File: config.mk
export PLATFORM = asap7
export DESIGN_NAME = user_gpio_bank
export DESIGN_NICKNAME = d
export VERILOG_FILES = /design/src/rtl/user_gpio_bank.sv
export SDC_FILE = /design/constraint.sdc
export NUM_CORES = 1
export LEC_CHECK = 0
export ABC_AREA = 1
export BUFFER_PORTS_ARGS = -buffer_cell BUFx2_ASAP7_75t_R
export CAP_MARGIN = 15
export CORE_MARGIN = 1.2
export CORE_UTILIZATION = 55
export CORNER = WC
export DETAILED_ROUTE_END_ITERATION = 8
export GPL_TIMING_DRIVEN = 0
export PLACE_DENSITY = 0.88
export SYNTH_ARGS = -nofsm -noshare
export SYNTH_HDL_FRONTEND = slang
export SYNTH_SLANG_ARGS = --single-unit
File: constraint.sdc
# times in ps, capacitances in fF
create_clock -name wb_clk_i -period 459 [get_ports wb_clk_i]
set_input_delay 114.75 -clock wb_clk_i [delete_from_list [all_inputs] [get_ports wb_clk_i]]
set_output_delay 114.75 -clock wb_clk_i [all_outputs]
set_load 2 [all_outputs]
File: src/rtl/user_gpio_bank.sv
`default_nettype none
// ============================================================================
//  Module      : user_gpio_bank
//  Description : Wishbone-controlled GPIO bank. Drives NCH pads, samples them
//                through synchronisers (and an optional debounce filter
//                enabled by USER_GPIO_DEBOUNCE_EN) and raises rise/fall IRQs.
//  Revision    : 1.0 - initial release
// ============================================================================
module user_gpio_bank #(
    parameter int          NCH       = 16,
    parameter logic [31:0] BASE_ADR  = 32'h3000_0000,
    parameter int          DB_CYCLES = 4
) (
    input  logic           wb_clk_i,
    input  logic           wb_rst_i,
    input  logic           wbs_cyc_i,
    input  logic           wbs_stb_i,
    input  logic           wbs_we_i,
    input  logic [3:0]     wbs_sel_i,
    input  logic [31:0]    wbs_adr_i,
    input  logic [31:0]    wbs_dat_i,
    output logic           wbs_ack_o,
    output logic [31:0]    wbs_dat_o,
    input  logic [NCH-1:0] io_in,
    output logic [NCH-1:0] io_out,
    output logic [NCH-1:0] io_oeb,
    output logic [2:0]     irq
);

    localparam logic [7:0] c_off_out     = 8'h00;
    localparam logic [7:0] c_off_oeb     = 8'h04;
    localparam logic [7:0] c_off_in      = 8'h08;
    localparam logic [7:0] c_off_rise_en = 8'h0C;
    localparam logic [7:0] c_off_fall_en = 8'h10;
    localparam logic [7:0] c_off_rise_st = 8'h14;
    localparam logic [7:0] c_off_fall_st = 8'h18;

    logic           r_ack;
    logic [31:0]    r_dat;
    logic [NCH-1:0] r_out;
    logic [NCH-1:0] r_oeb;
    logic [NCH-1:0] r_rise_en;
    logic [NCH-1:0] r_fall_en;
    logic [NCH-1:0] r_rise_st;
    logic [NCH-1:0] r_fall_st;
    logic [NCH-1:0] r_sync1;
    logic [NCH-1:0] r_sync2;
    logic [NCH-1:0] r_prev;

    logic           w_hit;
    logic           w_req;
    logic           w_wr;
    logic [7:0]     w_off;
    logic [NCH-1:0] w_lane_mask;
    logic [NCH-1:0] w_wr_bits;
    logic [NCH-1:0] w_in;
    logic [NCH-1:0] w_rise;
    logic [NCH-1:0] w_fall;
    logic [NCH-1:0] w_rise_clr;
    logic [NCH-1:0] w_fall_clr;
    logic [NCH-1:0] w_rd_bits;
    logic [31:0]    w_rd_word;
    logic           w_unused_ok;

    function automatic logic [NCH-1:0] f_merge(
        input logic [NCH-1:0] old_v,
        input logic [NCH-1:0] new_v,
        input logic [NCH-1:0] mask
    );
        return (old_v & ~mask) | (new_v & mask);
    endfunction

    // A new request is refused while ack is high, giving the 2-cycle minimum.
    assign w_hit     = (wbs_adr_i[31:8] == BASE_ADR[31:8]);
    assign w_req     = wbs_cyc_i & wbs_stb_i & w_hit & ~r_ack;
    assign w_wr      = w_req & wbs_we_i;
    assign w_off     = wbs_adr_i[7:0];
    assign w_wr_bits = wbs_dat_i[NCH-1:0];

    // Bits of wbs_dat_i beyond NCH have no register behind them.
    assign w_unused_ok = &{1'b0, wbs_dat_i};

    generate
        for (genvar i = 0; i < NCH; i++) begin : g_lane
            assign w_lane_mask[i] = wbs_sel_i[i / 8];
        end
    endgenerate

    assign w_rise_clr = (w_wr && (w_off == c_off_rise_st)) ? (w_wr_bits & w_lane_mask) : '0;
    assign w_fall_clr = (w_wr && (w_off == c_off_fall_st)) ? (w_wr_bits & w_lane_mask) : '0;

    always_comb begin
        w_rd_bits = '0;
        case (w_off)
            c_off_out:     w_rd_bits = r_out;
            c_off_oeb:     w_rd_bits = r_oeb;
            c_off_in:      w_rd_bits = w_in;
            c_off_rise_en: w_rd_bits = r_rise_en;
            c_off_fall_en: w_rd_bits = r_fall_en;
            c_off_rise_st: w_rd_bits = r_rise_st;
            c_off_fall_st: w_rd_bits = r_fall_st;
            default:       w_rd_bits = '0;
        endcase
        w_rd_word            = '0;
        w_rd_word[NCH-1:0]   = w_rd_bits;
    end

    always_ff @(posedge wb_clk_i) begin
        if (wb_rst_i) begin
            r_ack <= 1'b0;
            r_dat <= '0;
        end else begin
            r_ack <= w_req;
            r_dat <= w_req ? w_rd_word : '0;
        end
    end

    always_ff @(posedge wb_clk_i) begin
        if (wb_rst_i) begin
            r_out     <= '0;
            r_oeb     <= '1;
            r_rise_en <= '0;
            r_fall_en <= '0;
        end else if (w_wr) begin
            case (w_off)
                c_off_out:     r_out     <= f_merge(r_out,     w_wr_bits, w_lane_mask);
                c_off_oeb:     r_oeb     <= f_merge(r_oeb,     w_wr_bits, w_lane_mask);
                c_off_rise_en: r_rise_en <= f_merge(r_rise_en, w_wr_bits, w_lane_mask);
                c_off_fall_en: r_fall_en <= f_merge(r_fall_en, w_wr_bits, w_lane_mask);
                default: ;
            endcase
        end
    end

    always_ff @(posedge wb_clk_i) begin
        if (wb_rst_i) begin
            r_sync1 <= '0;
            r_sync2 <= '0;
            r_prev  <= '0;
        end else begin
            r_sync1 <= io_in;
            r_sync2 <= r_sync1;
            r_prev  <= w_in;
        end
    end

`ifdef USER_GPIO_DEBOUNCE_EN
    localparam int c_cnt_w = $clog2(DB_CYCLES + 1);
    localparam logic [c_cnt_w-1:0] c_cnt_last = c_cnt_w'(DB_CYCLES - 1);

    generate
        for (genvar i = 0; i < NCH; i++) begin : g_db
            logic [c_cnt_w-1:0] r_cnt;
            logic               r_filt;

            // Output flips only after DB_CYCLES consecutive differing samples.
            always_ff @(posedge wb_clk_i) begin
                if (wb_rst_i) begin
                    r_cnt  <= '0;
                    r_filt <= 1'b0;
                end else if (r_sync2[i] == r_filt) begin
                    r_cnt  <= '0;
                end else if (r_cnt == c_cnt_last) begin
                    r_cnt  <= '0;
                    r_filt <= r_sync2[i];
                end else begin
                    r_cnt  <= r_cnt + c_cnt_w'(1);
                end
            end

            assign w_in[i] = r_filt;
        end
    endgenerate
`else
    assign w_in = r_sync2;
`endif

    assign w_rise = w_in & ~r_prev;
    assign w_fall = ~w_in & r_prev;

    // A fresh event in the same cycle as a W1C keeps the bit set.
    always_ff @(posedge wb_clk_i) begin
        if (wb_rst_i) begin
            r_rise_st <= '0;
            r_fall_st <= '0;
        end else begin
            r_rise_st <= (r_rise_st & ~w_rise_clr) | (w_rise & r_rise_en);
            r_fall_st <= (r_fall_st & ~w_fall_clr) | (w_fall & r_fall_en);
        end
    end

    assign wbs_ack_o = r_ack;
    assign wbs_dat_o = r_dat;
    assign io_out    = r_out;
    assign io_oeb    = r_oeb;
    assign irq[0]    = |r_rise_st;
    assign irq[1]    = |r_fall_st;
    assign irq[2]    = (|r_rise_st) | (|r_fall_st);

endmodule
`default_nettype wire

File: asap7_excerpts/config.mk
# Some lines of asap7/config.mk
# A value set with ?= is a default, which the design's own settings replace.
export DONT_USE_CELLS          = *x1p*_ASAP7* *xp*_ASAP7*
export DONT_USE_CELLS          += SDF* ICG*
export MIN_ROUTING_LAYER       ?= M2
export MIN_CLK_ROUTING_LAYER   ?= M4
export MAX_ROUTING_LAYER       ?= M7
File: asap7_excerpts/tech.lef
# Some lines of asap7/lef/asap7_tech_1x_201209.lef
LAYER M1
  TYPE ROUTING ;
  DIRECTION VERTICAL ;
  PITCH 0.036 ;
  WIDTH 0.018 ;
END M1
LAYER M2
  TYPE ROUTING ;
  DIRECTION HORIZONTAL ;
  WIDTH 0.018 ;
  PITCH 0.045 0.036 ;
END M2
LAYER M3
  TYPE ROUTING ;
  DIRECTION VERTICAL ;
  PITCH 0.036 ;
  WIDTH 0.018 ;
END M3
LAYER M4
  TYPE ROUTING ;
  DIRECTION HORIZONTAL ;
  PITCH 0.048 ;
  WIDTH 0.024 ;
END M4
LAYER M5
  TYPE ROUTING ;
  DIRECTION VERTICAL ;
  PITCH 0.048 ;
  WIDTH 0.024 ;
END M5
LAYER M6
  TYPE ROUTING ;
  DIRECTION HORIZONTAL ;
  PITCH 0.064 ;
  WIDTH 0.032 ;
END M6
LAYER M7
  TYPE ROUTING ;
  DIRECTION VERTICAL ;
  PITCH 0.064 ;
  WIDTH 0.032 ;
  TYPE ROUTING ;
  DIRECTION VERTICAL ;
END M7
# Some lines of asap7/lef/asap7sc7p5t_28_R_1x_220121a.lef
SITE asap7sc7p5t
  CLASS CORE ;
  SIZE 0.054 BY 0.270 ;
END asap7sc7p5t
File: asap7_excerpts/setRC.tcl
# Some lines of asap7/setRC.tcl
# Resistance in kohm and capacitance in fF, per um of wire. Final timing uses extracted values instead.
set_layer_rc -layer M2 -resistance 4.62311E-02 -capacitance 1.84542E-01
set_layer_rc -layer M3 -resistance 3.63251E-02 -capacitance 1.53955E-01
set_layer_rc -layer M4 -resistance 2.03083E-02 -capacitance 1.89434E-01
set_layer_rc -layer M5 -resistance 1.93005E-02 -capacitance 1.71593E-01
set_layer_rc -layer M6 -resistance 1.18619E-02 -capacitance 1.76146E-01
set_layer_rc -layer M7 -resistance 1.25311E-02 -capacitance 1.47030E-01
set_wire_rc -signal -resistance 3.23151E-02 -capacitance 1.73323E-01
set_wire_rc -clock -resistance 5.13971E-02 -capacitance 1.44549E-01
File: asap7_excerpts/cells.lib
/* Parts of the Liberty data used for synthesis and timing (excerpt, values as in the source).
   Cells: for some kinds of gate, the type with the most total area after synthesis of run 1. It
   also covers part of the worst setup path after layout of run 1. Some of that path's arcs have
   their delay table, in full. All files have the units and conditions of the first. Everything else
   is left out. */
/* asap7/lib/NLDM/asap7sc7p5t_AO_RVT_SS_nldm_211120.lib.gz */
library (asap7sc7p5t_AO_RVT_SS_nldm_211120) {
  delay_model : table_lookup;
  capacitive_load_unit (1,ff);
  leakage_power_unit : "1pW";
  time_unit : "1ps";
  voltage_unit : "1V";
  nom_temperature : 100;
  nom_voltage : 0.63;
  operating_conditions (PVT_0P63V_100C) {
    process : 1;
    temperature : 100;
    voltage : 0.63;
  }
  cell (AOI21x1_ASAP7_75t_R) {
    area : 0.11664;
    leakage_power () {
      value : 1808.77;
    }
    pin (Y) {
      direction : output;
      function : "(!A1 * !B) + (!A2 * !B)";
    }
    pin (A1) {
      direction : input;
      capacitance : 1.02945;
      rise_capacitance : 1.02081;
      fall_capacitance : 1.02945;
    }
    pin (A2) {
      direction : input;
      capacitance : 0.885352;
      rise_capacitance : 0.885352;
      fall_capacitance : 0.883103;
    }
    pin (B) {
      direction : input;
      capacitance : 1.06635;
      rise_capacitance : 1.06635;
      fall_capacitance : 1.06424;
    }
  }
}
/* asap7/lib/NLDM/asap7sc7p5t_INVBUF_RVT_SS_nldm_220122.lib.gz */
library (asap7sc7p5t_INVBUF_RVT_SS_nldm_211120) {
  lu_table_template (delay_template_7x7_x1) {
    variable_1 : input_net_transition;
    variable_2 : total_output_net_capacitance;
  }
  cell (BUFx6f_ASAP7_75t_R) {
    area : 0.1458;
    pin (Y) {
      direction : output;
      function : "A";
      timing () {
        related_pin : "A";
        timing_sense : positive_unate;
        timing_type : combinational;
        cell_fall (delay_template_7x7_x1) {
          index_1 ("5, 10, 20, 40, 80, 160, 320");
          index_2 ("2.88, 5.76, 11.52, 23.04, 46.08, 92.16, 184.32");
          values ( \
            "23.4347, 26.8166, 32.4494, 42.4492, 61.4884, 99.0754, 174.014", \
            "25.3251, 28.6431, 34.2268, 44.2316, 63.2571, 100.827, 175.808", \
            "28.8082, 32.1925, 37.8381, 47.8333, 66.8814, 104.484, 179.415", \
            "35.6888, 39.0962, 44.7122, 54.6717, 73.7153, 111.175, 186.126", \
            "45.8207, 49.4843, 55.4354, 65.6246, 84.6795, 122.125, 197.015", \
            "59.1864, 63.2342, 69.599, 80.1976, 99.4632, 136.81, 211.456", \
            "76.2117, 80.7925, 87.8708, 99.0524, 118.571, 156.154, 230.7" \
          );
        }
      }
    }
    pin (A) {
      direction : input;
      capacitance : 1.11924;
      rise_capacitance : 1.11924;
      fall_capacitance : 1.11802;
    }
  }
}
/* asap7/lib/NLDM/asap7sc7p5t_OA_RVT_SS_nldm_211120.lib.gz */
library (asap7sc7p5t_OA_RVT_SS_nldm_211120) {
  cell (OAI21x1_ASAP7_75t_R) {
    area : 0.11664;
    leakage_power () {
      value : 1909.21;
    }
    pin (Y) {
      direction : output;
      function : "(!A1 * !A2) + (!B)";
    }
    pin (A1) {
      direction : input;
      capacitance : 1.02824;
      rise_capacitance : 1.02824;
      fall_capacitance : 1.01848;
    }
    pin (A2) {
      direction : input;
      capacitance : 0.874367;
      rise_capacitance : 0.874367;
      fall_capacitance : 0.872499;
    }
    pin (B) {
      direction : input;
      capacitance : 1.16756;
      rise_capacitance : 1.16664;
      fall_capacitance : 1.16756;
    }
  }
}
/* asap7/lib/NLDM/asap7sc7p5t_SEQ_RVT_SS_nldm_220123.lib */
library (asap7sc7p5t_SEQ_RVT_SS_nldm_220123) {
  cell (DFFHQNx1_ASAP7_75t_R) {
    area : 0.2916;
    leakage_power () {
      value : 3148.24;
    }
    pin (QN) {
      direction : output;
      function : "IQN";
    }
    pin (CLK) {
      direction : input;
      capacitance : 0.446638;
      rise_capacitance : 0.446567;
      fall_capacitance : 0.446638;
    }
    pin (D) {
      direction : input;
      capacitance : 0.524726;
      rise_capacitance : 0.524726;
      fall_capacitance : 0.518657;
    }
    ff (IQN,IQNN) {
      clocked_on : "CLK";
      next_state : "!D";
    }
  }
}
/* asap7/lib/NLDM/asap7sc7p5t_SIMPLE_RVT_SS_nldm_211120.lib.gz */
library (asap7sc7p5t_SIMPLE_RVT_SS_nldm_211120) {
  lu_table_template (delay_template_7x7_x1) {
    variable_1 : input_net_transition;
    variable_2 : total_output_net_capacitance;
  }
  cell (AND5x1_ASAP7_75t_R) {
    area : 0.11664;
    pin (Y) {
      direction : output;
      function : "(A * B * C * D * E)";
      timing () {
        related_pin : "B";
        timing_sense : positive_unate;
        timing_type : combinational;
        cell_rise (delay_template_7x7_x1) {
          index_1 ("5, 10, 20, 40, 80, 160, 320");
          index_2 ("5.76, 11.52, 23.04, 46.08, 92.16, 184.32, 368.64");
          values ( \
            "86.9606, 124.726, 198.652, 345.925, 640.292, 1228.84, 2405.93", \
            "88.1999, 125.965, 199.884, 347.18, 641.585, 1230.28, 2407.16", \
            "90.4153, 128.225, 202.154, 349.451, 643.813, 1232.35, 2409.45", \
            "95.0646, 132.838, 206.76, 354.065, 648.433, 1236.99, 2414.08", \
            "103.938, 141.73, 215.678, 362.981, 657.349, 1245.95, 2423", \
            "117.373, 155.711, 229.891, 377.103, 671.527, 1260.03, 2437.13", \
            "136.775, 175.277, 249.866, 397.602, 691.962, 1280.66, 2457.47" \
          );
        }
      }
    }
    pin (A) {
      direction : input;
      capacitance : 0.481024;
      rise_capacitance : 0.479277;
      fall_capacitance : 0.481024;
    }
    pin (B) {
      direction : input;
      capacitance : 0.433086;
      rise_capacitance : 0.433086;
      fall_capacitance : 0.423627;
    }
    pin (C) {
      direction : input;
      capacitance : 0.431762;
      rise_capacitance : 0.431762;
      fall_capacitance : 0.420615;
    }
    pin (D) {
      direction : input;
      capacitance : 0.431474;
      rise_capacitance : 0.431474;
      fall_capacitance : 0.420947;
    }
    pin (E) {
      direction : input;
      capacitance : 0.469494;
      rise_capacitance : 0.469494;
      fall_capacitance : 0.456673;
    }
  }
  cell (NAND3x1_ASAP7_75t_R) {
    area : 0.16038;
    leakage_power () {
      value : 1108.92;
    }
    pin (Y) {
      direction : output;
      function : "(!A) + (!B) + (!C)";
    }
    pin (A) {
      direction : input;
      capacitance : 1.2053;
      rise_capacitance : 1.2042;
      fall_capacitance : 1.2053;
    }
    pin (B) {
      direction : input;
      capacitance : 1.17111;
      rise_capacitance : 1.17111;
      fall_capacitance : 1.12726;
    }
    pin (C) {
      direction : input;
      capacitance : 1.11928;
      rise_capacitance : 1.11928;
      fall_capacitance : 1.06684;
    }
  }
  cell (OR2x2_ASAP7_75t_R) {
    area : 0.08748;
    pin (Y) {
      direction : output;
      function : "(A) + (B)";
      timing () {
        related_pin : "B";
        timing_sense : positive_unate;
        timing_type : combinational;
        cell_fall (delay_template_7x7_x1) {
          index_1 ("5, 10, 20, 40, 80, 160, 320");
          index_2 ("1.44, 2.88, 5.76, 11.52, 23.04, 46.08, 92.16");
          values ( \
            "34.7275, 39.9326, 48.5445, 63.5951, 92.0088, 148.013, 259.644", \
            "35.9717, 41.1937, 49.8034, 64.8681, 93.2879, 149.302, 260.933", \
            "38.7949, 44.0292, 52.6406, 67.7275, 96.1593, 152.161, 263.814", \
            "45.0362, 50.2291, 58.7949, 73.7992, 102.232, 158.231, 269.898", \
            "54.9314, 60.3567, 69.2034, 84.3822, 112.741, 168.696, 280.325", \
            "68.0099, 73.7412, 82.8681, 98.4139, 127.151, 182.829, 294.345", \
            "84.452, 90.7767, 100.509, 116.217, 145.016, 201.208, 313.146" \
          );
        }
      }
    }
    pin (A) {
      direction : input;
      capacitance : 0.473034;
      rise_capacitance : 0.464643;
      fall_capacitance : 0.473034;
    }
    pin (B) {
      direction : input;
      capacitance : 0.486821;
      rise_capacitance : 0.486821;
      fall_capacitance : 0.485815;
    }
  }
}
# After elaboration in Yosys (flattened, before gate mapping)
# Index checks and enable logic that the tools add are counted.
# Widths: inputs -> output; s select.
dict set report totals {
  regBits 177
  latchBits 0
  mem_bits_rw 0
  romBits 0
  output_inout_bits 68
  memories 0
}
dict set report classes {
  n_addsub 0
  n_mul 0
  div 0
  magnitude_cmp 0
  eq_ne 7
  shift 0
  muxes 3
  bitwise_logic 29
  n_reduce_logical 10
}
# op count
set ops {}
lappend ops {{$and 16x16->16} 11}
lappend ops {{$pmux 16 s7} 1}
lappend ops {{$or 16x16->16} 6}
lappend ops {{$not 16->16} 5}
lappend ops {{$mux 16} 2}
lappend ops {{$reduce_or 16->1} 2}
lappend ops {{$eq 24x22->1 const B} 1}
lappend ops {{$eq 8x5->1 const B} 3}
lappend ops {{$eq 8x4->1 const B} 2}
lappend ops {{$eq 8x3->1 const B} 1}
lappend ops {{$logic_not 8->1} 1}
lappend ops {{$reduce_and 2->1} 4}
lappend ops {{$and 1x1->1} 4}
lappend ops {{$logic_and 1x1->1} 2}
lappend ops {{$not 1->1} 2}
lappend ops {{$reduce_or 2->1} 1}
lappend ops {{$or 1x1->1} 1}

# Depth between registers and ports, before layout
# Gate-level depths: netlist of run 1.
dict set report depth {
  depth_word 9
  mapped_depth 10
  mapped_depth_nobuf 8
}

# Least setup slack after synthesis of run 1
# Ideal clock, no wire load.
dict set report synth_timing {
  path_kind {in2reg}
  startpoint {in wbs_adr_i[0]}
  endpoint {reg r_oeb[10] (netlist: io_oeb[10])}
  setup_ps 29.7
  t_arrival_ps 393.6
  required_time_ps 429.3
  slack_ps 35.7
  path_stages 9
  path_buffers 1
  cell_sequence {NOR2x1 NAND2x1 NOR2x1 AND2x4 INVx2 NOR2x2 BUFx2 AOI21x1 NAND2x2}
}
dict set report synth_between {
  elab_chain_len 2
}
# item line
set synth_lines {}
lappend synth_lines {{from (decl)} 20} ;# input logic [31:0] wbs_adr_i,
lappend synth_lines {{$eq 8x3->1} 125} ;# case (w_off)
lappend synth_lines {{$reduce_and 2->1 (no line)} -}
lappend synth_lines {{to (signal assigned)} 127} ;# c_off_oeb: r_oeb <= f_merge(r_oeb, w_wr_bits, w_lane_mask);
lappend synth_lines {{to (decl)} 41} ;# logic [NCH-1:0] r_oeb;
# Every way passes these cells.
# A chain may end at the register's enable or synchronous reset.

# Final worst setup path of run 1
dict set report layout_timing {
  startpoint {reg r_fall_st[15]}
  endpoint {out irq[2]}
}
dict set report layout_between {
  elab_chain_len 2
}
# item line
set layout_lines {}
lappend layout_lines {{from (decl)} 45} ;# logic [NCH-1:0] r_fall_st;
lappend layout_lines {{from (signal assigned)} 188} ;# r_fall_st <= (r_fall_st & ~w_fall_clr) | (w_fall & r_fall_en);
lappend layout_lines {{$reduce_or 16->1} 198} ;# assign irq[2] = (|r_rise_st) | (|r_fall_st);
lappend layout_lines {{$or 1x1->1} 198}
lappend layout_lines {{to (decl)} 27} ;# output logic [2:0] irq
# Every way passes these cells.

# Cells and area after synthesis of run 1, for the excerpt's cell types
# lib_cell count total_area_um2
set synth_cells_by_type {}
lappend synth_cells_by_type {DFFHQNx1 161 46.948}
lappend synth_cells_by_type {AOI21x1 112 13.064}
lappend synth_cells_by_type {OAI21x1 97 11.314}
lappend synth_cells_by_type {NAND3x1 50 8.019}
lappend synth_cells_by_type {BUFx6f 4 0.583}
lappend synth_cells_by_type {AND5x1 3 0.350}
lappend synth_cells_by_type {OR2x2 2 0.175}
lappend synth_cells_by_type {{types not in the excerpt (30)} 519 45.621}
lappend synth_cells_by_type {{all cells} 948 126.073}

# Worst setup path after layout of run 1, arc by arc
# Loads are pin plus wire capacitance. Wire resistance can move a delay away from a plain table lookup.
dict set report layout_path_start {
  path_kind {reg2out}
  launch_clock_arrival_ps 125.3
}
# lib_cell pins edges wire_delay_in_ps input_transition_ps fanout load_fF arc_delay_ps
set layout_arcs {}
lappend layout_arcs {DFFHQNx1 CLK->QN rise->rise 0.0 24.9 2 1.67 85.6}
lappend layout_arcs {AND4x1 A->Y rise->rise 0.2 42.2 1 0.99 51.3}
lappend layout_arcs {AND5x1 B->Y rise->rise 0.1 26.6 1 1.38 63.2}
lappend layout_arcs {NAND2x1 B->Y rise->fall 0.2 33.8 2 1.43 20.9}
lappend layout_arcs {OR2x2 B->Y fall->fall 0.2 23.2 1 1.16 38.8}
lappend layout_arcs {BUFx6f A->Y fall->fall 0.0 15.9 1 2.15 26.5}
dict set report layout_path_end {
  t_arrival_ps 412.4
  required_time_ps 344.3
  slack_ps -68.1
}

==> results of run 1 <==
-- cell type report --
| type | count | area (um^2) | share of cell area |
|---|---|---|---|
| Timing Repair Buffer | 120 | 8.835 | 0.06109 |
| Inverter | 179 | 8.077 | 0.05585 |
| Tie cell | 16 | 0.6998 | 0.004839 |
| Buffer | 66 | 7.028 | 0.04859 |
| Clock inverter | 12 | 1.545 | 0.01069 |
| Sequential cell | 161 | 46.95 | 0.3246 |
| Tap cell | 110 | 3.208 | 0.02218 |
| Clock buffer | 20 | 4.316 | 0.02984 |
| Multi-Input combinational cell | 541 | 63.98 | 0.4423 |
-- synth_stat cells, drive strengths merged --
| library cell | count | area share |
|---|---|---|
| NAND2 | 27 | 0.027 |
| AO22 | 16 | 0.017 |
| NOR3 | 2 | 0.0036 |
| NAND3 | 56 | 0.077 |
| AO21 | 1 | 0.00069 |
| DFFHQN | 161 | 0.37 |
| AND3 | 8 | 0.0074 |
| INV | 179 | 0.064 |
| AND2 | 47 | 0.035 |
| OR3 | 32 | 0.022 |
| BUF | 66 | 0.056 |
| OAI21 | 97 | 0.090 |
| AND4 | 9 | 0.0073 |
| OR2 | 2 | 0.0014 |
| OA21 | 16 | 0.013 |
| OR4 | 4 | 0.0032 |
| NOR2 | 77 | 0.059 |
| AOI21 | 112 | 0.10 |
| TIELO | 1 | 0.00035 |
| AND5 | 3 | 0.0028 |
| AOI22 | 16 | 0.019 |
| OAI22 | 16 | 0.019 |
-- cells by family after synthesis --
logic type | Yosys count | share of synthesized area
DFF | 161 | 0.3724
and+or+nand+nor | 267 | 0.2468
other | 1 | 0.0003469
buffers and inverters | 245 | 0.1198
AOI/OAI and AO/OA | 274 | 0.2607
-- worst max-delay path by stage --
stage,end,cells after the start,slack [ps]
after floorplan,io_oeb[10],9,36
after global placement,io_oeb[13],10,-33
after detailed placement,io_oeb[10],10,-37
after CTS,irq[2],5,-71
after global routing,irq[2],5,-80
final,irq[2],5,-68
-- stage by stage --
step	hold WS [ps]	instances	instance area [um^2]	power [mW]	setup TNS [ps]
after floorplan	71.70	963	126.7	0.3816	0
after global placement	71.61	1191	138.5	0.3989	-1041
final	18.40	1225	144.6	0.6911	-130.2
after CTS	16.55	1224	144.6	0.6915	-135.1
after global routing	11.12	1225	144.6	0.7041	-165.6
after detailed placement	72.12	1191	138.5	0.3995	-1345
-- worst reg2reg max path, stage by stage (launching register included) --
cell	delay, ps
DFFHQNx1	103
NAND2x2	38
NOR3x2	33
INVx3	19
NOR2x2	46
NAND3x2	74
BUFx12f	50
OAI21x1	19
AOI21x1	19
-- placed cells by master, fill, tap and decap left out, drive strengths merged --
cell type,n
BUF,206
INV,189
DFFHQN,161
AOI21,112
OAI21,97
NOR2,77
NAND3,56
AND2,47
OR3,32
NAND2,27
AOI22,16
OA21,16
AO22,16
OAI22,16
TIELO,16
AND4,9
AND3,8
OR4,4
AND5,3
OR2,2
CKINVDC,2
NOR3,2
AO21,1
-- sequential cells by signal, summed over array words and instances, names as in the netlist --
name	flops
io_oeb	16
io_out	16
r_fall_en	16
r_fall_st	16
r_prev	16
r_rise_en	16
r_rise_st	16
r_sync1	16
r_sync2	16
wbs_dat_o	16
wbs_ack_o	1
-- power by group through the flow --
| stage | sequential [mW] | clock (mW) | combinational (mW) |
|---|---|---|---|
| 4_1_cts | 0.333 | 0.303 | 0.0550 |
| 3_5_place_dp | 0.345 | 0 | 0.0549 |
| 5_1_grt | 0.333 | 0.313 | 0.0577 |
| 3_3_place_gp | 0.344 | 0 | 0.0544 |
| 6_report | 0.333 | 0.302 | 0.0552 |
| 2_1_floorplan | 0.344 | 0 | 0.0377 |
-- layer usage --
layer / vias to the layer above / wire, um
M7: - / 0
M6: 0 / 0
M5: 0 / 91
M4: 100 / 336
M3: 604 / 1226
M2: 4476 / 978
M1: 3351 / -
-- repair_timing --
| item | CTS | global route |
|---|---|---|
| setup buffers | 1 | 1 |
| hold endpoints to repair | 0 | 0 |
| resized for setup | 3 | 0 |
| pin swaps | 3 | 0 |
| endpoints found under the setup margin | 3 | 3 |
| hold buffers | 0 | 0 |
==> results.md, run 1 <==
- Reg clk slew, reported paths: 26 ps
- NetSw: 172.4 uW
- Synthesized area: 126.1 um^2
- Buf+Inv Stages, Crit Path: 1
- H-Tree Depth: 4
- Fmax: 1897 MHz
- Combinational share of power: 0.080
- Via count: 8531
- Final worst path period need: 527.1 ps
- Reg-to-reg endpoint: io_out[9]
- Area Overhead vs Synth: 14.72%
- M3 Resource Use GR: 0.2062
- Fillcell total: 1104
- Mapped Cells: 948
- Dpl hpwl: 2.201 mm
- Final setup violation count: 3
- FP Rows: 55
- Critical path's largest stage delay: 86 ps
- Critical-path cell list: AND4x1 -> AND5x1 -> NAND2x1 -> OR2x2 -> BUFx6f
- Family with the most delay on the worst path: simple AND/OR/NAND/NOR gates
- Hold crit path type: input pin to flip-flop
- Final nets: 1191
- TritonCTS clock tree: built
- CP Launch Type: flip-flop
- DR WL/cell: 2.149 um
- Num CTS Buffers: 17
- Post-DR vias/cell: 6.964
- Status: complete, but fails checks
- First-pass GRT wire length: 4.065 mm
- Req. time, crit path: 344 ps
- Gr ovfl total: 0
- Clock skew: 8.349 ps
- R2R Path Start: wbs_ack_o
- Net Sw Frac: 0.2495
- GPL Wtd Cong: 0.6067
- R2R depth: 8
- Leakage power: 1825 nW
- Clock sinks: 161
- Core Util, Final: 0.6465
- CP Class: flip-flop to output pin
- Core region area: 223.7 um^2
- Internal power: 516.8 uW
- Max Buffers Root-to-Sink: 2
- Clk Latency, worst-skew pair: 126 ps
- Slew @ Worst Pin: 155.5 ps
- Period utilisation layout: 1.148
- Hold Path Depth: 2
- Vias in the first global route: 7984
- Worst hold start: io_in[1]
- Yosys warns: 1
- Setup WS post-layout: -68.11 ps
- CP Capture Type: output pin
- DRT Pass-1 Iters: 4
- PwrDens: 4778 nW/um^2
- Layout cell share with drive strength beyond 1: 0.3022
- Synth Area per Inst: 0.1330 um^2
- Max-Cap Viols: 0
- Total track usage: 0.1056
- Final hold vios: 0
- Largest net degree at the start of global routing: 17
- Clock share of power: 0.438
- Top-level I/O count: 157
- Seq/Total Area, Yosys: 0.3724
- Arrival time at the worst endpoint: 412 ps
- Hold Path End: r_sync1[1]
- Die X: 17.54 um
- Failing checks: negative setup slack
- Final wirelength: 2.632 mm
- Die area: 307.7 um^2
- DRC violations left: 0
- Grt M4 use: 0.03505
- Drt initial violations: 112
- Pre-CTS setup slack: -37.24 ps
- Diodes inserted: 0
- CTS Root Cell: BUFx4
- RSZ-0062 raised after global routing: true
- Maximum VDD drop: 2459 uV
- Max-slew violations: 0
- Sequential power share: 0.482
- #FFs+latches synth: 161
- I/O Buffers: 118
- Initial Utilization: 0.5635
- Maximum fanout along the worst path: 2
- Die height: 17.54 um
- GR peak layer: M2
- Yosys cell types: 37
- Critical Path Start: r_fall_st[15]
- FF-to-FF setup slack: 29 ps
- Crit-path slowest cell: DFFHQNx1
- Antenna Nets Post-Route: 0
- Max transition margin: 0.5142
- GRT M2 Usage: 0.2484
Note: power is estimated with default switching activity, not from simulation.
==> run 2: changes to the inputs <==
RECOVER_POWER = 25   (was not set)
==> run 2 against run 1 <==
  * The flow still finishes with violations (negative setup slack)
  * Utilization down 0.059 points
  * Routed wire length down 0.15%
  * Global-route usage unchanged
  * Combinational power about the same
  * Count of clock-buffer cells in the layout unchanged
  * Clock skew down 0.21 ps
  * Maximum frequency about the same
  * First-iteration DRC count up 0.89%
  * Critical endpoint unchanged
  * Largest cell class unchanged
  * Highest routed layer unchanged
==> results.md, run 2 (synthesized netlist as in run 1, its figures left out) <==
- Area taken by multi-input logic gates: 63.85 um^2 (was 63.98 um^2)
- Clk Latency, worst-skew pair: 126 ps (about the same)
- Core region area: 223.7 um^2 (unchanged)
- Final wirelength: 2.628 mm (was 2.632 mm)
- Dpl hpwl: 2.201 mm (unchanged)
- CP Launch Type: flip-flop (unchanged)
- CTS Hold Bufs: 0 (unchanged)
- CTS Root Cell: BUFx4 (unchanged)
- Failing checks: negative setup slack (unchanged)
- Family with the most delay on the worst path: simple AND/OR/NAND/NOR gates (unchanged)
- Crit-path slowest cell: DFFHQNx1 (unchanged)
- Reg clk slew, reported paths: 25 ps (was 26 ps)
- Clock skew: 8.136 ps (was 8.349 ps)
- Antenna Nets Post-Route: 0 (unchanged)
- Total power draw: 690.8 uW (was 691.1 uW)
- Final setup violation count: 3 (unchanged)
- PwrDens: 4781 nW/um^2 (was 4778 nW/um^2)
- Fillcell total: 1107 (was 1104)
- Buf+Inv Stages, Crit Path: 1 (unchanged)
- Post-DR vias/cell: 6.911 (was 6.964)
- RSZ-0062 raised after global routing: true (unchanged)
- Critical path's largest stage delay: 85 ps (was 86 ps)
- CP Capture Type: output pin (unchanged)
- Total track usage: 0.1056 (unchanged)
- Arrival time at the worst endpoint: 412 ps (about the same)
- GPL Wtd Cong: 0.6067 (unchanged)
- Die X: 17.54 um (unchanged)
- H-Tree Depth: 4 (unchanged)
- Period utilisation layout: 1.147 (was 1.148)
- Initial Utilization: 0.5635 (unchanged)
- DRT Pass-1 Iters: 4 (unchanged)
- Maximum fanout along the worst path: 2 (unchanged)
- TritonCTS clock tree: built (unchanged)
- GRT M2 Usage: 0.2484 (unchanged)
- Top-level I/O count: 157 (unchanged)
- Slew @ Worst Pin: 153.7 ps (was 155.5 ps)
- Final hold vios: 0 (unchanged)
- Layout cell share with drive strength beyond 1: 0.3013 (was 0.3022)
- First-pass GRT wire length: 4.065 mm (unchanged)
- Setup WS post-layout: -67.66 ps (was -68.11 ps)
- Diodes inserted: 0 (unchanged)
- Max Buffers Root-to-Sink: 2 (unchanged)
- Final nets: 1191 (unchanged)
- Grt M4 use: 0.03505 (unchanged)
- Drt initial violations: 113 (was 112)
- Max transition margin: 0.5196 (was 0.5142)
- Die height: 17.54 um (unchanged)
- FF/Latch Area: 46.95 um^2 (unchanged)
- Req. time, crit path: 344 ps (about the same)
- Gr ovfl total: 0 (unchanged)
- Die area: 307.7 um^2 (unchanged)
- CP Class: flip-flop to output pin (unchanged)
- DRC violations left: 0 (unchanged)
- Leakage power: 1824 nW (was 1825 nW)
- Num CTS Buffers: 17 (unchanged)
- Maximum VDD drop: 2459 uV (about the same)
- Status: complete, but fails checks (unchanged)
- Critical-path cell list: AND4x1 -> AND5x1 -> NAND2x1 -> OR2x2 -> BUFx6f (unchanged)
- Largest net degree at the start of global routing: 17 (unchanged)
- GR peak layer: M2 (unchanged)
- FF-to-FF setup slack: 22 ps (was 29 ps)
- FP Rows: 55 (unchanged)
- M3 Resource Use GR: 0.2062 (unchanged)
- Final worst path period need: 526.7 ps (was 527.1 ps)
- Max-Cap Viols: 0 (unchanged)
- Max-slew violations: 0 (unchanged)
- Vias in the first global route: 7984 (unchanged)
- Via count: 8466 (was 8531)
- Fmax: 1899 MHz (was 1897 MHz)
- Area Overhead vs Synth: 14.62% (was 14.72%)
- Most frequent cells in the layout: INVx1 (164), BUFx2 (164), DFFHQNx1 (161) (unchanged)
- Hold crit path type: input pin to flip-flop (unchanged)
- Clock sinks: 161 (unchanged)
- I/O Buffers: 118 (unchanged)
- Worst Hold Slack: 18.55 ps (was 18.40 ps)
- DR WL/cell: 2.145 um (was 2.149 um)
-- run 2: cell count changes in the layout (fill, tap and decap cells not counted) --
cell    before  now
NOR3x2       1    0
NOR3x1       1    2
-- run 2: power by group --
group	switching, mW	total (mW)	internal, mW
sequential	0.00281	0.333	0.330
combinational	0.0349	0.0550	0.0188
clock	0.134	0.302	0.168
-- run 2: worst reg2reg max path, stage by stage (launching register included) --
cell	delay, ps
DFFHQNx1	103
NAND2x2	32
NOR3x1	42
INVx3	22
NOR2x2	48
NAND3x2	74
BUFx12f	50
OAI21x1	19
AOI21x1	19
-- run 2: worst paths after layout --
kind / start / to / cells after the start
max reg2reg: wbs_ack_o / io_out[9] / 8
max: r_fall_st[15] / irq[2] / 5
min reg2reg: r_sync1[13] / r_sync2[13] / 1
min: io_in[1] / r_sync1[1] / 2
-- run 2: cell type report --
cell class                      count  share of cell area
Buffer                             66             0.04863
Clock buffer                       20             0.02987
Clock inverter                     12             0.01070
Inverter                          179             0.05590
Multi-Input combinational cell    541              0.4418
Sequential cell                   161              0.3249
Tap cell                          110             0.02220
Tie cell                           16            0.004843
Timing Repair Buffer              120             0.06114
-- run 2: repair_timing --
action                                  CTS  global route
pin swaps                                 3             0
cloned                                    0             0
resized for setup                         3             0
endpoints found under the setup margin    3             3
setup buffers                             1             1
-- run 2: stage by stage --
step | setup TNS (ps) | instance area (um^2) | cells | utilization | setup slack (ps)
after floorplan | 0 | 126.7 | 963 | - | 35.66
after detailed placement | -1345 | 138.5 | 1191 | 0.6192 | -37.24
final | -127.9 | 144.5 | 1225 | 0.6459 | -67.66
after CTS | -135.1 | 144.6 | 1224 | 0.6461 | -70.59
after global routing | -165.6 | 144.5 | 1225 | 0.6459 | -80.43
after global placement | -1041 | 138.5 | 1191 | 0.6192 | -33.36
-- run 2: metal layers --
metal  wire length [um]  share of wire
M2                  980           0.37
M7                    0              0
M6                    0              0
M3                 1224           0.47
M4                  332           0.13
M5                   90          0.034
==> run 3: changes to the inputs <==
--- a/config.mk
+++ b/config.mk
@@ -12,4 +12,5 @@
 export CORE_UTILIZATION = 55
 export CORNER = WC
+export CTS_CLUSTER_SIZE = 20
 export DETAILED_ROUTE_END_ITERATION = 8
 export GPL_TIMING_DRIVEN = 0
==> constraint.sdc (replaced) <==
# times in ps, capacitances in fF
create_clock -name wb_clk_i -period 459 [get_ports wb_clk_i]
set_input_delay 91.8 -clock wb_clk_i [delete_from_list [all_inputs] [get_ports wb_clk_i]]
set_output_delay 91.8 -clock wb_clk_i [all_outputs]
set_load 2 [all_outputs]
==> run 3 against run 2 <==
  * The run still ends with negative setup slack unresolved
  * Largest power group unchanged
  * Critical endpoint unchanged
  * Clock skew is 0.13 ps lower
  * Final area is 0.81% higher
  * Non-clock buffer count is 16 higher
  * Critical path type unchanged
  * Critical path depth stayed put
  * Count of clock-buffer cells in the layout stayed put
  * Setup slack better by 21 ps
  * Via count is 1.2% higher
==> results.md, run 3 (synthesized netlist as in run 1, its figures left out) <==
- Final nets: 1207 (was 1191)
- TritonCTS clock tree: built (unchanged)
- Cell Area, Placed: 138.5 um^2 (unchanged)
- Post-route non-filler standard cell count: 1241 (was 1225)
- Dpl hpwl: 2.201 mm (unchanged)
- Max Buffers Root-to-Sink: 2 (unchanged)
- Final worst path period need: 505.2 ps (was 526.7 ps)
- Total power draw: 692.8 uW (was 690.8 uW)
- CP Launch Type: flip-flop (unchanged)
- H-Tree Depth: 4 (unchanged)
- Setup WS post-layout: -46.20 ps (was -67.66 ps)
- Crit-path slowest cell: DFFHQNx1 (unchanged)
- RSZ-0062 raised after global routing: true (unchanged)
- Clock skew: 8.002 ps (was 8.136 ps)
- Dpl cells: 1191 (unchanged)
- Max transition margin: 0.5241 (was 0.5196)
- Hold crit path type: input pin to flip-flop (unchanged)
- M4 wire len: 322 um (was 332 um)
- Max-slew violations: 0 (unchanged)
- Core Util, Final: 0.6511 (was 0.6459)
- Most common cell after layout, fill and taps aside: BUFx2
- Family with the most delay on the worst path: simple AND/OR/NAND/NOR gates (unchanged)
- Fin area: 145.7 um^2 (was 144.5 um^2)
- Gr ovfl total: 0 (unchanged)
- Diodes inserted: 0 (unchanged)
- Final hold vios: 0 (unchanged)
- CTS Root Cell: BUFx4 (unchanged)
- Req. time, crit path: 367 ps (was 344 ps)
- DRT Pass-1 Iters: 4 (unchanged)
- Die X: 17.54 um (unchanged)
- PwrDens: 4756 nW/um^2 (was 4781 nW/um^2)
- Num CTS Buffers: 17 (unchanged)
- Layout cell share with drive strength beyond 1: 0.3112 (was 0.3013)
- Via count: 8570 (was 8466)
- Final wirelength: 2.643 mm (was 2.628 mm)
- Final setup violation count: 2 (was 3)
- Critical path's largest stage delay: 86 ps (was 85 ps)
- Maximum VDD drop: 2460 uV (was 2459 uV)
- Initial Utilization: 0.5635 (unchanged)
- Period utilisation layout: 1.101 (was 1.147)
- Reg clk slew, reported paths: 26 ps (was 25 ps)
- Core region area: 223.7 um^2 (unchanged)
- Drt initial violations: 116 (was 113)
- First-pass GRT wire length: 4.086 mm (was 4.065 mm)
- Failing checks: negative setup slack (unchanged)
- CP Capture Type: output pin (unchanged)
- Most frequent cells in the layout: BUFx2 (180), INVx1 (164), DFFHQNx1 (161) (was INVx1 (164), BUFx2 (164), DFFHQNx1 (161))
- Arrival time at the worst endpoint: 413 ps (was 412 ps)
- M3 wire len: 1.236 mm (was 1.224 mm)
- Clock sinks: 161 (unchanged)
- Fmax: 1979 MHz (was 1899 MHz)
- Status: complete, but fails checks (unchanged)
- M2 wire length: 992 um (was 980 um)
- Leakage power: 1839 nW (was 1824 nW)
- Area Overhead vs Synth: 15.54% (was 14.62%)
- Vias in the first global route: 8039 (was 7984)
- Pre-CTS setup slack: -14.29 ps (was -37.24 ps)
- Antenna Nets Post-Route: 0 (unchanged)
- Post-DR vias/cell: 6.906 (was 6.911)
- Largest net degree at the start of global routing: 17 (unchanged)
- Slew @ Worst Pin: 152.3 ps (was 153.7 ps)
- Critical-path cell list: AND4x1 -> AND5x1 -> NAND2x1 -> OR2x2 -> BUFx6f (unchanged)
- Max-Cap Viols: 0 (unchanged)
- DR WL/cell: 2.130 um (was 2.145 um)
- DRC violations left: 0 (unchanged)
- Die area: 307.7 um^2 (unchanged)
- I/O Buffers: 118 (unchanged)
- Buf+Inv Stages, Crit Path: 1 (unchanged)
- Clk Latency, worst-skew pair: 126 ps (about the same)
- CP Class: flip-flop to output pin (unchanged)
- Maximum fanout along the worst path: 2 (unchanged)
- Die height: 17.54 um (unchanged)
- GPL Wtd Cong: 0.6067 (unchanged)
- FP Rows: 55 (unchanged)
- Top-level I/O count: 157 (unchanged)
- Total track usage: 0.1060 (was 0.1056)
run 3: path summary, 6_finish.rpt:
check                                    from      endpoint  slack [ps]  depth (start not counted)
worst max-delay path            r_fall_st[15]        irq[2]         -46                          5
worst max register to register      wbs_ack_o     io_out[9]          22                          8
worst min register to register    r_sync1[13]   r_sync2[13]          65                          1
worst min-delay path             wbs_dat_i[7]  r_fall_en[7]          18                          3
run 3: per-layer routing:
metal  vias to the layer above  part of all wire  global-route usage
M1                        3384                 -                   -
M2                        4485              0.38              0.2489
M3                         601              0.47              0.2077
M4                         100              0.12             0.03479
M5                           0             0.035             0.02612
M6                           0                 0                   0
M7                           -                 0                   0
run 3: report_power, final:
group / total, mW / switching (mW) / internal (mW)
registers: 0.333 / 0.00281 / 0.330
logic: 0.0568 / 0.0353 / 0.0202
clock network: 0.303 / 0.135 / 0.168
run 3: worst reg2reg max path: stages, from the launching register on:
cell,delay [ps]
DFFHQNx1,103
NAND2x2,32
NOR3x1,42
INVx3,22
NOR2x2,48
NAND3x2,74
BUFx12f,50
OAI21x1,19
AOI21x1,19
run 3: stage by stage:
step / hold WS [ps] / TNS [ps]
floorplan: 71.70 / 0
global placement: 71.61 / -93.94
detailed placement: 72.12 / -131.0
CTS: 15.64 / -66.53
global route: 12.50 / -96.76
finish: 17.63 / -63.90
run 3: area by class of cell:
type                    count  area, um^2
plain buffers              66       7.028
repair buffers            136       10.00
clock inverters            12       1.545
flip-flops and latches    161       46.95
fillers                  1093       78.06
clock buffers              20       4.316
tie cells                  16      0.6998
multi-input cells         541       63.85
well taps                 110       3.208
inverters                 179       8.077
run 3: repair_timing:
item,CTS,global route
endpoints found under the setup margin,3,3
endpoints found under the hold margin,16,0
resized for setup,3,0
setup buffers,1,1
hold buffers,16,0
pin swaps,3,0
